--- config.mk ---
export PLATFORM = asap7
export DESIGN_NAME = register_idex
export DESIGN_NICKNAME = d
export VERILOG_FILES = /design/src/rtl/register_idex.sv
export SDC_FILE = /design/constraint.sdc
export NUM_CORES = 1
export LEC_CHECK = 0
export BUFFER_PORTS_ARGS = -buffer_cell BUFx2_ASAP7_75t_R
export CAP_MARGIN = 20
export CORE_UTILIZATION = 50
export CORNER = BC
export DETAILED_ROUTE_END_ITERATION = 12
export PLACE_DENSITY = 0.87
export SLEW_MARGIN = 15
export SYNTH_ARGS = -nofsm -noshare
export SYNTH_HDL_FRONTEND = slang
export SYNTH_SLANG_ARGS = --single-unit
--- constraint.sdc ---
# times in ps, capacitances in fF
create_clock -name clk -period 100 [get_ports clk]
set_input_delay 10 -clock clk [delete_from_list [all_inputs] [get_ports clk]]
set_output_delay 10 -clock clk [all_outputs]
set_load 1 [all_outputs]
--- src/rtl/register_idex.sv ---
// ID/EX pipeline register: latches decode-stage results for execute
// and registers the load-use hazard flags derived from the opcode.
module register_idex #(
  parameter int XLEN       = 32,
  parameter int ALU_SEL_W  = 4,
  parameter int WB_SEL_W   = 2,
  parameter int MEM_TYPE_W = 3,
  parameter logic [XLEN-1:0] NOP_INST = 32'h00000013
) (
  input  logic                  clk,
  input  logic                  rst,
  input  logic                  en,
  input  logic [XLEN-1:0]       pc4_in,
  input  logic [XLEN-1:0]       pc_in,
  input  logic [XLEN-1:0]       inst_in,
  input  logic [XLEN-1:0]       operand1_in,
  input  logic [XLEN-1:0]       operand2_in,
  input  logic [4:0]            instruction_rd_in,
  input  logic [4:0]            rs2_in,
  input  logic                  prediction_in,
  input  logic                  register_write_enable_in,
  input  logic                  mem_request_write_in,
  input  logic [MEM_TYPE_W-1:0] mem_request_type_in,
  input  logic [ALU_SEL_W-1:0]  alu_sel_in,
  input  logic [WB_SEL_W-1:0]   wb_sel_in,
  output logic [XLEN-1:0]       pc4_out,
  output logic [XLEN-1:0]       pc_out,
  output logic [XLEN-1:0]       inst_out,
  output logic [XLEN-1:0]       operand1_out,
  output logic [XLEN-1:0]       operand2_out,
  output logic [4:0]            instruction_rd_out,
  output logic [4:0]            rs2_out,
  output logic                  prediction_out,
  output logic                  register_write_enable_out,
  output logic                  mem_request_write_out,
  output logic [MEM_TYPE_W-1:0] mem_request_type_out,
  output logic [ALU_SEL_W-1:0]  alu_sel_out,
  output logic [WB_SEL_W-1:0]   wb_sel_out,
  output logic                  IDEXRegRead_out,
  output logic                  IDEXMemRead
);

  localparam logic [6:0] OP_LOAD   = 7'b0000011;
  localparam logic [6:0] OP_IMM    = 7'b0010011;
  localparam logic [6:0] OP_STORE  = 7'b0100011;
  localparam logic [6:0] OP_REG    = 7'b0110011;
  localparam logic [6:0] OP_BRANCH = 7'b1100011;
  localparam logic [6:0] OP_JALR   = 7'b1100111;

  logic [XLEN-1:0]       pc4_q, pc4_d;
  logic [XLEN-1:0]       pc_q, pc_d;
  logic [XLEN-1:0]       inst_q, inst_d;
  logic [XLEN-1:0]       op1_q, op1_d;
  logic [XLEN-1:0]       op2_q, op2_d;
  logic [4:0]            rd_q, rd_d;
  logic [4:0]            rs2_q, rs2_d;
  logic                  pred_q, pred_d;
  logic                  rwe_q, rwe_d;
  logic                  mwr_q, mwr_d;
  logic [MEM_TYPE_W-1:0] mtype_q, mtype_d;
  logic [ALU_SEL_W-1:0]  alu_q, alu_d;
  logic [WB_SEL_W-1:0]   wb_q, wb_d;
  logic                  rdreg_q, rdreg_d;
  logic                  mrd_q, mrd_d;

  logic [6:0] opcode;
  logic       is_load;
  logic       reads_reg;

  assign opcode = inst_in[6:0];

  // Flags describe the incoming instruction, so they load with it
  always_comb begin
    is_load   = 1'b0;
    reads_reg = 1'b0;
    unique case (opcode)
      OP_LOAD: begin
        is_load   = 1'b1;
        reads_reg = 1'b1;
      end
      OP_IMM, OP_STORE, OP_REG,
      OP_BRANCH, OP_JALR: reads_reg = 1'b1;
      default: ;
    endcase
  end

  always_comb begin
    pc4_d   = pc4_q;
    pc_d    = pc_q;
    inst_d  = inst_q;
    op1_d   = op1_q;
    op2_d   = op2_q;
    rd_d    = rd_q;
    rs2_d   = rs2_q;
    pred_d  = pred_q;
    rwe_d   = rwe_q;
    mwr_d   = mwr_q;
    mtype_d = mtype_q;
    alu_d   = alu_q;
    wb_d    = wb_q;
    rdreg_d = rdreg_q;
    mrd_d   = mrd_q;
    if (en) begin
      pc4_d   = pc4_in;
      pc_d    = pc_in;
      inst_d  = inst_in;
      op1_d   = operand1_in;
      op2_d   = operand2_in;
      rd_d    = instruction_rd_in;
      rs2_d   = rs2_in;
      pred_d  = prediction_in;
      rwe_d   = register_write_enable_in;
      mwr_d   = mem_request_write_in;
      mtype_d = mem_request_type_in;
      alu_d   = alu_sel_in;
      wb_d    = wb_sel_in;
      rdreg_d = reads_reg;
      mrd_d   = is_load;
    end
  end

  always_ff @(posedge clk or negedge rst) begin
    if (!rst) begin
      pc4_q   <= '0;
      pc_q    <= '0;
      inst_q  <= NOP_INST;
      op1_q   <= '0;
      op2_q   <= '0;
      rd_q    <= '0;
      rs2_q   <= '0;
      pred_q  <= 1'b0;
      rwe_q   <= 1'b0;
      mwr_q   <= 1'b0;
      mtype_q <= '0;
      alu_q   <= '0;
      wb_q    <= '0;
      rdreg_q <= 1'b0;
      mrd_q   <= 1'b0;
    end else begin
      pc4_q   <= pc4_d;
      pc_q    <= pc_d;
      inst_q  <= inst_d;
      op1_q   <= op1_d;
      op2_q   <= op2_d;
      rd_q    <= rd_d;
      rs2_q   <= rs2_d;
      pred_q  <= pred_d;
      rwe_q   <= rwe_d;
      mwr_q   <= mwr_d;
      mtype_q <= mtype_d;
      alu_q   <= alu_d;
      wb_q    <= wb_d;
      rdreg_q <= rdreg_d;
      mrd_q   <= mrd_d;
    end
  end

  assign pc4_out                   = pc4_q;
  assign pc_out                    = pc_q;
  assign inst_out                  = inst_q;
  assign operand1_out              = op1_q;
  assign operand2_out              = op2_q;
  assign instruction_rd_out        = rd_q;
  assign rs2_out                   = rs2_q;
  assign prediction_out            = pred_q;
  assign register_write_enable_out = rwe_q;
  assign mem_request_write_out     = mwr_q;
  assign mem_request_type_out      = mtype_q;
  assign alu_sel_out               = alu_q;
  assign wb_sel_out                = wb_q;
  assign IDEXRegRead_out           = rdreg_q;
  assign IDEXMemRead               = mrd_q;

endmodule

==> summary.md, run 1 <==
| Metric | Value |
|---|---|
| Final hold viol count | `0` |
| Vias/cell | `6.78` |
| CTS root buffer | `BUFx4` |
| Worst path arrival time | `143 ps` |
| Fin crit share | `1.53` |
| Synth top area cells | `DFFASRHQNx1, AND2x2, AO21x1` |
| Hold Crit Depth | `6` |
| Crit path to | `rs2_out[1]` |
| Share of layout cells above drive strength 1 | `0.638` |
| Routed WL | `6000 um` |
| Area post-placement | `154 um2` |
| Die width | `17.1 um` |
| Final setup vio count | `216` |
| Reg-to-reg endpoint | `operand2_out[12]$_DFFE_PN0P_` |
| First-pass GRT wire length | `6380 um` |
| R2R Setup Slk | `-12 ps` |
| Largest net degree at the start of global routing | `39` |
| Slew headroom | `0.719` |
| I/O pin count | `369` |
| Mapped Cells | `783` |
| Main flop type after synthesis | `DFFASRHQNx1` |
| Fmax achieved | `6540 MHz` |
| Worst R2R Path Depth | `4` |
| Gpl congestion | `0.579` |
| Post-synth top cells | `INVx1, DFFASRHQNx1, AND2x2, AO21x1, BUFx3` |
| RSZ-0062 raised after global routing | `yes` |
| Area growth syn-to-layout | `88.0%` |
| Die height | `17.1 um` |
| Core Util, Final | `0.960` |
| Vias in the first global route | `11432` |
| Most common cell in the netlist | `INVx1` |
| Total track usage | `0.173` |
| Drt first pass iters | `4` |
| Yosys cell types | `16` |
| Vias | `14631` |
| Class of the worst hold path | `in -> reg` |
| Inst Count DP | `1446` |
| GRT overflow | `0` |
| Syn Area/Cell | `0.146 um2` |
| Status | `complete, but fails checks` |
| CTS clk-pin slew, worst paths | `19 ps` |
| Routed Antenna Nets | `0` |
| Flop and latch count out of synthesis | `184` |
| Crit. End Element | `primary output` |
| CP Class | `reg -> out` |
| Maxcap violations | `0` |
| H-tree depth | `4` |
| Worst-Margin Slew | `89.8 ps` |
| Skew final | `0 ps` |
| Share of the synthesized area in the top cell type | `0.611` |
| Max Fanout on Critical Path | `2` |
| DRC errors left | `0` |
| Ant. Diodes | `0` |
| Dpl hpwl | `2240 um` |
| Routed len/inst | `2.78 um` |
| Synth Warn # | `1` |
| Largest area contributor in the netlist | `DFFASRHQNx1` |
| Starting Density | `0.511` |
| Violated checks | `negative setup slack` |
| DR iter-0 viols | `395` |
| Asr flop ratio synth | `1.00` |
| Worst-Skew Late Latency | `62 ps` |
| WHS | `3.20 ps` |
| Sequential area share after synthesis | `0.611` |
| Cell Count, Final, Fillers Out | `2157` |
| Core Region | `224 um2` |
| Die ar. | `293 um2` |
| Setup_tns | `-8276 ps` |
| Final Max Tran Viols | `0` |
| R2R Path Start | `operand2_out[12]$_DFFE_PN0P_` |
| CTS tree | `built` |
| CTS Buf Count | `17` |
| Clk sinks | `184` |
| Clock period minus final worst setup slack | `153 ps` |
| # rows | `55` |
| Peak supply drop | `17.1 mV` |
| PnR worst setup slack | `-53.0 ps` |
| Max clock buf depth | `2` |
| Final instance area | `215 um2` |
| Cell area power density | `34600 mW/mm2` |
| Mapped cell area | `114 um2` |
| Nets | `2219` |
| Port bufs | `368` |
| Critical path required time | `90 ps` |
| Crit start category | `register` |
| Critical path launch point | `rs2_out[1]$_DFFE_PN0P_` |
| Leak | `0.112 uW` |
## report_power, final
group / total (uW) / switching [uW] / internal, uW / leakage, uW
logic: 2400 / 1020 / 1380 / 0.0857
registers: 2550 / 116 / 2440 / 0.0213
clock network: 2470 / 1300 / 1170 / 0.00478
total: 7430 / 2440 / 4990 / 0.112
## area by class of cell
class / count / area [um2]
Clock inverter: 13 / 2.89
Inverter: 186 / 8.18
Tap cell: 110 / 3.21
Timing Repair Buffer: 1089 / 86.2
Tie cell: 184 / 8.05
Clock buffer: 19 / 3.78
Fill cell: 389 / 9.00
Multi-Input combinational cell: 372 / 32.7
Sequential cell: 184 / 69.8
## per-layer routing
| layer | share of wire | wire length (um) | GRT usage |
|---|---|---|---|
| M6 | 0.00017 | 1 | 0 |
| M2 | 0.22 | 1310 | 0.332 |
| M4 | 0.17 | 1000 | 0.0609 |
| M5 | 0.10 | 612 | 0.0692 |
| M3 | 0.51 | 3070 | 0.384 |
| M7 | 0 | 0 | 0 |
## timing repair
| action | in CTS | in global routing |
|---|---|---|
| setup buffers | 76 | 55 |
| resized for setup | 184 | 2 |
| hold buffers | 312 | 240 |
| cloned | 0 | 0 |
| setup endpoints to repair | 184 | 185 |
| endpoints found under the hold margin | 368 | 83 |
## worst max-delay path: stages (launching register included)
cell and delay [ps]:
DFFASRHQNx1 46, INVx1 14, BUFx3 16
## state kept, by name (all words and copies together) (netlist names), 2 cells and up
signal / cells
operand1_out: 32
pc4_out: 32
mem_request_type_out: 3
pc_out: 32
rs2_out: 5
inst_out: 32
alu_sel_out: 4
wb_sel_out: 2
instruction_rd_out: 5
operand2_out: 32
## worst min path at each step
stage	from	end	slack (ps)
after floorplan	rst	inst_out[0]$_DFFE_PN1P_	-16
after global placement	rst	IDEXRegRead_out$_DFFE_PN0P_	20
after detailed placement	rst	IDEXRegRead_out$_DFFE_PN0P_	20
after CTS	pc_in[7]	pc_out[7]$_DFFE_PN0P_	-32
after global routing	pc4_in[10]	pc4_out[10]$_DFFE_PN0P_	3
final	pc4_in[10]	pc4_out[10]$_DFFE_PN0P_	3
## stage by stage
step / total power (uW) / setup WS [ps]
6_report: 7430 / -53.0
5_1_grt: 7500 / -55.9
4_1_cts: 6780 / -43.6
3_5_place_dp: 3930 / -7.98
3_3_place_gp: 3920 / -7.70
2_1_floorplan: 3310 / 15.4
## placed cells by master (no fill, tap or decap), types with 16 or more instances in the layout
cell         count
INVx1          184
TIEHIx1        184
AO21x1         182
BUFx10          16
DFFASRHQNx1    184
AND2x2         182
BUFx2          733
BUFx6f          21
BUFx3          333
## kinds of logic after synthesis
logic type             synth area share
buffers and inverters             0.103
other                          0.000383
flip-flops                        0.611
AND/OR/NAND/NOR                   0.144
AO/OA/AOI/OAI                     0.143
(Power assumes the default switching activity.)
==> run 2, diff against run 1 <==
--- a/config.mk
+++ b/config.mk
@@ -7,10 +7,11 @@
 export LEC_CHECK = 0
 export BUFFER_PORTS_ARGS = -buffer_cell BUFx2_ASAP7_75t_R
 export CAP_MARGIN = 20
-export CORE_UTILIZATION = 50
+export CORE_UTILIZATION = 35
 export CORNER = BC
 export DETAILED_ROUTE_END_ITERATION = 12
-export PLACE_DENSITY = 0.87
+export GPL_TIMING_DRIVEN = 0
+export PLACE_DENSITY = 0.68
 export SLEW_MARGIN = 15
 export SYNTH_ARGS = -nofsm -noshare
 export SYNTH_HDL_FRONTEND = slang
==> run 2 against run 1 <==
Register-to-register slack gained 8 ps. Flip-flop and latch count is the same. Fmax grew 3.8%. First-iteration DRC count shrank 43%. Global-route usage shrank 6.9 points. The flow still finishes with violations (negative setup slack).
==> summary.md, run 2 (same netlist as run 1, synthesis figures left out) <==
| Metric | Value |
|---|---|
| Clock period minus final worst setup slack | `147 ps (was 153 ps)` |
| GRT overflow | `0 (unchanged)` |
| Worst-Skew Late Latency | `63 ps (was 62 ps)` |
| PnR worst setup slack | `-47.3 ps (was -53.0 ps)` |
| Vias | `12361 (was 14631)` |
| Violated checks | `negative setup slack (unchanged)` |
| Drt first pass iters | `6 (was 4)` |
| Die ar. | `403 um2 (was 293 um2)` |
| Final Power | `7100 uW (was 7430 uW)` |
| Psw | `2040 uW (was 2440 uW)` |
| RSZ-0062 raised after global routing | `yes (unchanged)` |
| Gpl congestion | `0.574 (was 0.579)` |
| Ant. Diodes | `0 (unchanged)` |
| CTS clk-pin slew, worst paths | `16 ps (was 19 ps)` |
| Internal | `5060 uW (was 4990 uW)` |
| H-tree depth | `4 (unchanged)` |
| Reg power frac | `0.355 (was 0.343)` |
| Maxcap violations | `0 (unchanged)` |
| Global Route M3 Usage | `0.216 (was 0.384)` |
| CP Class | `reg -> out (unchanged)` |
| Routed WL | `4120 um (was 6000 um)` |
| Area growth syn-to-layout | `84.4% (was 88.0%)` |
| Worst path arrival time | `137 ps (was 143 ps)` |
| WHS | `2.35 ps (was 3.20 ps)` |
| Dpl hpwl | `2280 um (was 2240 um)` |
| DRC errors left | `0 (unchanged)` |
| Routed len/inst | `1.91 um (was 2.78 um)` |
| Final setup vio count | `192 (was 216)` |
| # fillers | `1322 (was 389)` |
| Port bufs | `368 (unchanged)` |
| Critical path launch point | `alu_sel_out[2]$_DFFE_PN0P_ (was rs2_out[1]$_DFFE_PN0P_)` |
| Critical path required time | `90 ps (about the same)` |
| Final hold viol count | `0 (unchanged)` |
| Clock share of power | `0.337 (was 0.333)` |
| Skew final | `0 ps (unchanged)` |
| Crit start category | `register (unchanged)` |
| Die height | `20.1 um (was 17.1 um)` |
| Net Sw Frac | `0.287 (was 0.328)` |
| Status | `complete, but fails checks (unchanged)` |
| Routed Antenna Nets | `0 (unchanged)` |
| Fin crit share | `1.47 (was 1.53)` |
| Commonest cells after routing, fill and taps aside | `BUFx2, BUFx3, INVx1 (was BUFx2, BUFx3, DFFASRHQNx1, TIEHIx1, INVx1)` |
| M4 GRT Util | `0.0417 (was 0.0609)` |
| Commonest non-fill, non-tap cell in the layout | `BUFx2 (unchanged)` |
| Slew headroom | `0.474 (was 0.719)` |
| Vias/cell | `5.73 (was 6.78)` |
| Hold path startpoint | `instruction_rd_in[2] (was pc4_in[10])` |
| Crit. End Element | `primary output (unchanged)` |
| CTS Buf Count | `17 (unchanged)` |
| Leak | `0.109 uW (was 0.112 uW)` |
| Vias in the first global route | `10475 (was 11432)` |
| Cell area power density | `33700 mW/mm2 (was 34600 mW/mm2)` |
| Most used routing layer | `M3 (unchanged)` |
| Clk sinks | `184 (unchanged)` |
| Max clock buf depth | `2 (unchanged)` |
| First-pass GRT wire length | `5300 um (was 6380 um)` |
| Fmax achieved | `6790 MHz (was 6540 MHz)` |
| Total track usage | `0.104 (was 0.173)` |
| Class of the worst hold path | `in -> reg (unchanged)` |
| Nets | `2198 (was 2219)` |
| Share of layout cells above drive strength 1 | `0.633 (was 0.638)` |
| Core Region | `321 um2 (was 224 um2)` |
| Peak supply drop | `14.7 mV (was 17.1 mV)` |
| CTS tree | `built (unchanged)` |
| Place WS | `-20.1 ps (was -7.98 ps)` |
| Largest net degree at the start of global routing | `74 (was 39)` |
| Final Max Tran Viols | `0 (unchanged)` |
| DR iter-0 viols | `227 (was 395)` |
| Max Fanout on Critical Path | `2 (unchanged)` |
| Comb power frac | `0.308 (was 0.324)` |
| Die width | `20.1 um (was 17.1 um)` |
| R2R Path Start | `pc4_out[1]$_DFFE_PN0P_ (was operand2_out[12]$_DFFE_PN0P_)` |
| Starting Density | `0.355 (was 0.511)` |
| M2 GRT Util | `0.201 (was 0.332)` |
| I/O pin count | `369 (unchanged)` |
| # rows | `66 (was 55)` |
| Worst-Margin Slew | `168 ps (was 89.8 ps)` |
| CTS root buffer | `BUFx4 (unchanged)` |
-- run 2: cell types whose count changed in the layout (fill, tap and decap cells not counted), sizes merged --
cell | previous run | this run
BUF | 1108 | 1092
CKINVDC | 7 | 0
INV | 192 | 194
-- run 2: path summary, 6_finish.rpt --
check                                                     to  slack [ps]  cells after the start
setup / recovery                              alu_sel_out[2]         -47                      2
hold / removal             instruction_rd_out[2]$_DFFE_PN0P_           2                      6
setup reg to reg                      pc4_out[1]$_DFFE_PN0P_          -4                      4
hold reg to reg                 operand1_out[14]$_DFFE_PN0P_          49                      2
max in group asynchronous           inst_out[25]$_DFFE_PN0P_           4                      7
min in group asynchronous  instruction_rd_out[2]$_DFFE_PN0P_          10                      6
-- run 2: power groups by stage --
| stage | Sequential (uW) | Combinational, uW | Clock (uW) |
|---|---|---|---|
| floorplan | 2560 | 754 | 0 |
| global placement | 2580 | 1340 | 0 |
| detailed placement | 2560 | 1360 | 0 |
| CTS | 2520 | 1830 | 2400 |
| global route | 2530 | 2270 | 2480 |
| finish | 2520 | 2190 | 2390 |
-- run 2: per-layer routing --
| layer | wire, um | part of all wire | up-vias |
|---|---|---|---|
| M7 | 0 | 0 | - |
| M6 | 0 | 0 | 0 |
| M5 | 299 | 0.073 | 0 |
| M4 | 467 | 0.11 | 282 |
| M3 | 2170 | 0.53 | 1062 |
| M2 | 1170 | 0.29 | 6415 |
| M1 | - | - | 4602 |
-- run 2: layout make-up --
cell class	count	area (um2)	share of cell area
timing repair buffer	1028	79.3	0.376
sequential	184	69.8	0.331
multi-input combinational	372	32.7	0.155
inverter	186	8.15	0.0387
tie	184	8.05	0.0382
clock buffer	24	4.56	0.0217
tap	132	3.85	0.0183
buffer	40	3.59	0.0170
clock inverter	8	0.714	0.00339
-- run 2: stage by stage --
| stage | utilization | TNS, ps | area [um2] | cells |
|---|---|---|---|---|
| final | 0.655 | -7125 | 211 | 2158 |
| after global routing | 0.655 | -8276 | 211 | 2158 |
| after CTS | 0.586 | -7370 | 188 | 1858 |
| after detailed placement | 0.478 | -3070 | 154 | 1468 |
| after global placement | 0.476 | -28475 | 153 | 1466 |
| after floorplan | - | 0 | 122 | 966 |
-- run 2: worst max-delay path: stages, from the launching register on --
cell	delay, ps
DFFASRHQNx1	42
INVx1	14
BUFx3	16
-- run 2: repair_timing --
| item | 4_1_cts | 5_1_grt |
|---|---|---|
| setup endpoints to repair | 184 | 242 |
| setup buffers | 47 | 33 |
| gates resized for setup | 184 | 2 |
| endpoints found under the hold margin | 289 | 101 |
| hold buffers | 311 | 272 |
==> run 3, diff against run 2 <==
--- a/config.mk
+++ b/config.mk
@@ -9,6 +9,7 @@
 export CAP_MARGIN = 20
 export CORE_UTILIZATION = 35
 export CORNER = BC
+export CTS_BUF_LIST = BUFx8_ASAP7_75t_R
 export DETAILED_ROUTE_END_ITERATION = 12
 export GPL_TIMING_DRIVEN = 0
 export PLACE_DENSITY = 0.68
==> run 3 against run 2 <==
The flow still finishes with violations (negative setup slack). Count of clock-buffer cells in the layout is 5 lower. Clock skew is the same. First-iteration DRC count fell by 32%. Cell area fell by 7.9%. Global-route usage decreased by 0.26 points. Via count shrank 12%. Flip-flop and latch count did not move. Clock power decreased by 18%. Total power shrank 9.5%. Worst hold slack improved by 2.8 ps. Critical path depth unchanged. Non-clock buffer count is 214 lower.
==> summary.md, run 3 (same netlist as run 1, synthesis figures left out) <==
| Metric | Value |
|---|---|
| Die height | `20.1 um (unchanged)` |
| Class of the worst hold path | `in -> reg (unchanged)` |
| Largest net degree at the start of global routing | `74 (unchanged)` |
| Hold Crit Depth | `5 (was 6)` |
| # rows | `66 (unchanged)` |
| Worst R2R Path Depth | `4 (unchanged)` |
| Worst-Margin Slew | `151 ps (was 168 ps)` |
| Total track usage | `0.101 (was 0.104)` |
| Final setup vio count | `188 (was 192)` |
| Vias/cell | `5.62 (was 5.73)` |
| CTS clk-pin slew, worst paths | `17 ps (was 16 ps)` |
| Clock period minus final worst setup slack | `129 ps (was 147 ps)` |
| H-tree depth | `4 (unchanged)` |
| Die ar. | `403 um2 (unchanged)` |
| Ant. Diodes | `0 (unchanged)` |
| Gpl congestion | `0.574 (unchanged)` |
| Routed len/inst | `1.82 um (was 1.91 um)` |
| Routed Antenna Nets | `0 (unchanged)` |
| # fillers | `1432 (was 1322)` |
| Drt first pass iters | `3 (was 6)` |
| Maxcap violations | `0 (unchanged)` |
| Worst path arrival time | `119 ps (was 137 ps)` |
| Reg-to-reg endpoint | `pc4_out[1]$_DFFE_PN0P_ (unchanged)` |
| Share of layout cells above drive strength 1 | `0.589 (was 0.633)` |
| Area post-placement | `154 um2 (unchanged)` |
| Worst-Skew Late Latency | `48 ps (was 63 ps)` |
| Status | `complete, but fails checks (unchanged)` |
| Fmax achieved | `7760 MHz (was 6790 MHz)` |
| CP Class | `reg -> out (unchanged)` |
| Place WS | `-20.1 ps (unchanged)` |
| DR iter-0 viols | `154 (was 227)` |
| RSZ-0062 raised after global routing | `yes (unchanged)` |
| Max Fanout on Critical Path | `2 (unchanged)` |
| Max clock buf depth | `2 (unchanged)` |
| Core Util, Final | `0.604 (was 0.655)` |
| Final instance area | `194 um2 (was 211 um2)` |
| Port bufs | `368 (unchanged)` |
| Hold Path Sink | `rs2_out[4]$_DFFE_PN0P_ (was instruction_rd_out[2]$_DFFE_PN0P_)` |
| Commonest non-fill, non-tap cell in the layout | `BUFx2 (unchanged)` |
| CTS Buf Count | `17 (unchanged)` |
| GRT overflow | `0 (unchanged)` |
| Leak | `0.0977 uW (was 0.109 uW)` |
| Final hold viol count | `0 (unchanged)` |
| R2R Path Start | `pc4_out[1]$_DFFE_PN0P_ (unchanged)` |
| Peak supply drop | `15.2 mV (was 14.7 mV)` |
| Core Region | `321 um2 (unchanged)` |
| Die width | `20.1 um (unchanged)` |
| CTS root buffer | `BUFx8 (was BUFx4)` |
| Crit start category | `register (unchanged)` |
| Cell area power density | `33100 mW/mm2 (was 33700 mW/mm2)` |
| Vias in the first global route | `10427 (was 10475)` |
| Final Max Tran Viols | `0 (unchanged)` |
| DRC errors left | `0 (unchanged)` |
| Commonest cells after routing, fill and taps aside | `BUFx2, BUFx3, INVx1 (unchanged)` |
| Vias | `10933 (was 12361)` |
| Violated checks | `negative setup slack (unchanged)` |
| CTS tree | `built (unchanged)` |
| Dpl hpwl | `2280 um (unchanged)` |
| Skew final | `0 ps (unchanged)` |
| I/O pin count | `369 (unchanged)` |
| Area growth syn-to-layout | `69.8% (was 84.4%)` |
| Starting Density | `0.355 (unchanged)` |
| First-pass GRT wire length | `5210 um (was 5300 um)` |
| Hold path startpoint | `rs2_in[4] (was instruction_rd_in[2])` |
| Critical path required time | `90 ps (about the same)` |
| Inst Count DP | `1468 (unchanged)` |
| Routed WL | `3550 um (was 4120 um)` |
| R2R Setup Slk | `-2 ps (was -4 ps)` |
| Final Power | `6430 uW (was 7100 uW)` |
| Slew headroom | `0.528 (was 0.474)` |
| Crit. End Element | `primary output (unchanged)` |
| Cell Count, Final, Fillers Out | `1944 (was 2158)` |
| Nets | `1984 (was 2198)` |
| PnR worst setup slack | `-28.9 ps (was -47.3 ps)` |
| Fin crit share | `1.29 (was 1.47)` |
| Clk sinks | `184 (unchanged)` |
[run 3: changes by cell type in the layout (fill, tap and decap cells not counted)]
| cell | previous run | this run |
|---|---|---|
| BUFx12 | 3 | 0 |
| BUFx3 | 294 | 290 |
| INVx2 | 1 | 4 |
| BUFx10 | 16 | 0 |
| INVx1 | 185 | 187 |
| BUFx2 | 770 | 558 |
| BUFx4 | 1 | 0 |
| BUFx8 | 2 | 19 |
[run 3: how the worst max path moves through the flow]
stage	start	depth (start not counted)	slack, ps	endpoint
finish	inst_out[31]$_DFFE_PN0P_	2	-29	inst_out[31]
global placement	rst	1	-214	inst_out[4]$_DFFE_PN1P_
floorplan	inst_in[2]	3	15	IDEXMemRead$_DFFE_PN0P_
detailed placement	en	5	-20	pc4_out[1]$_DFFE_PN0P_
CTS	inst_out[31]$_DFFE_PN0P_	2	-30	inst_out[31]
global route	rs2_out[2]$_DFFE_PN0P_	2	-34	rs2_out[2]
[run 3: critical path, cell delays in order (launching register included)]
cell         delay (ps)
DFFASRHQNx1          42
INVx1                12
BUFx3                15
[run 3: area by class of cell]
| cell class | count | area, um2 | area share |
|---|---|---|---|
| flip-flops and latches | 184 | 69.8 | 0.359 |
| repair buffers | 814 | 63.6 | 0.328 |
| multi-input cells | 372 | 32.7 | 0.169 |
| inverters | 186 | 8.15 | 0.0420 |
| tie cells | 184 | 8.05 | 0.0415 |
| well taps | 132 | 3.85 | 0.0198 |
| plain buffers | 40 | 3.59 | 0.0185 |
| clock buffers | 19 | 3.32 | 0.0171 |
| clock inverters | 13 | 0.977 | 0.00503 |
[run 3: repair_timing]
| item | CTS | global route |
|---|---|---|
| endpoints found under the setup margin | 184 | 185 |
| hold buffers | 310 | 61 |
| setup buffers | 46 | 31 |
| hold endpoints to repair | 228 | 32 |
| resized for setup | 184 | 0 |
[run 3: routing by layer]
metal  part of all wire  vias to the layer above  GRT usage  routed length (um)
M4                 0.12                      248     0.0410                 424
M7                    0                        -          0                   0
M1                    -                     4174          -                   -
M2                 0.31                     5640      0.202                1110
M6                    0                        2          0                   0
M3                 0.50                      867      0.210                1760
M5                0.070                        2     0.0461                 247
[run 3: power breakdown]
group | internal [uW] | total (uW) | switching [uW]
clock network | 920 | 1950 | 1030
logic | 1160 | 1960 | 799
registers | 2440 | 2520 | 76.3
[run 3: per-stage QoR]
stage	TNS [ps]	hold slack (ps)
after global routing	-5365	2.32
after CTS	-4760	-18.1
after floorplan	0	-15.8
after detailed placement	-3070	19.5
final	-4362	5.11
after global placement	-28475	30.8
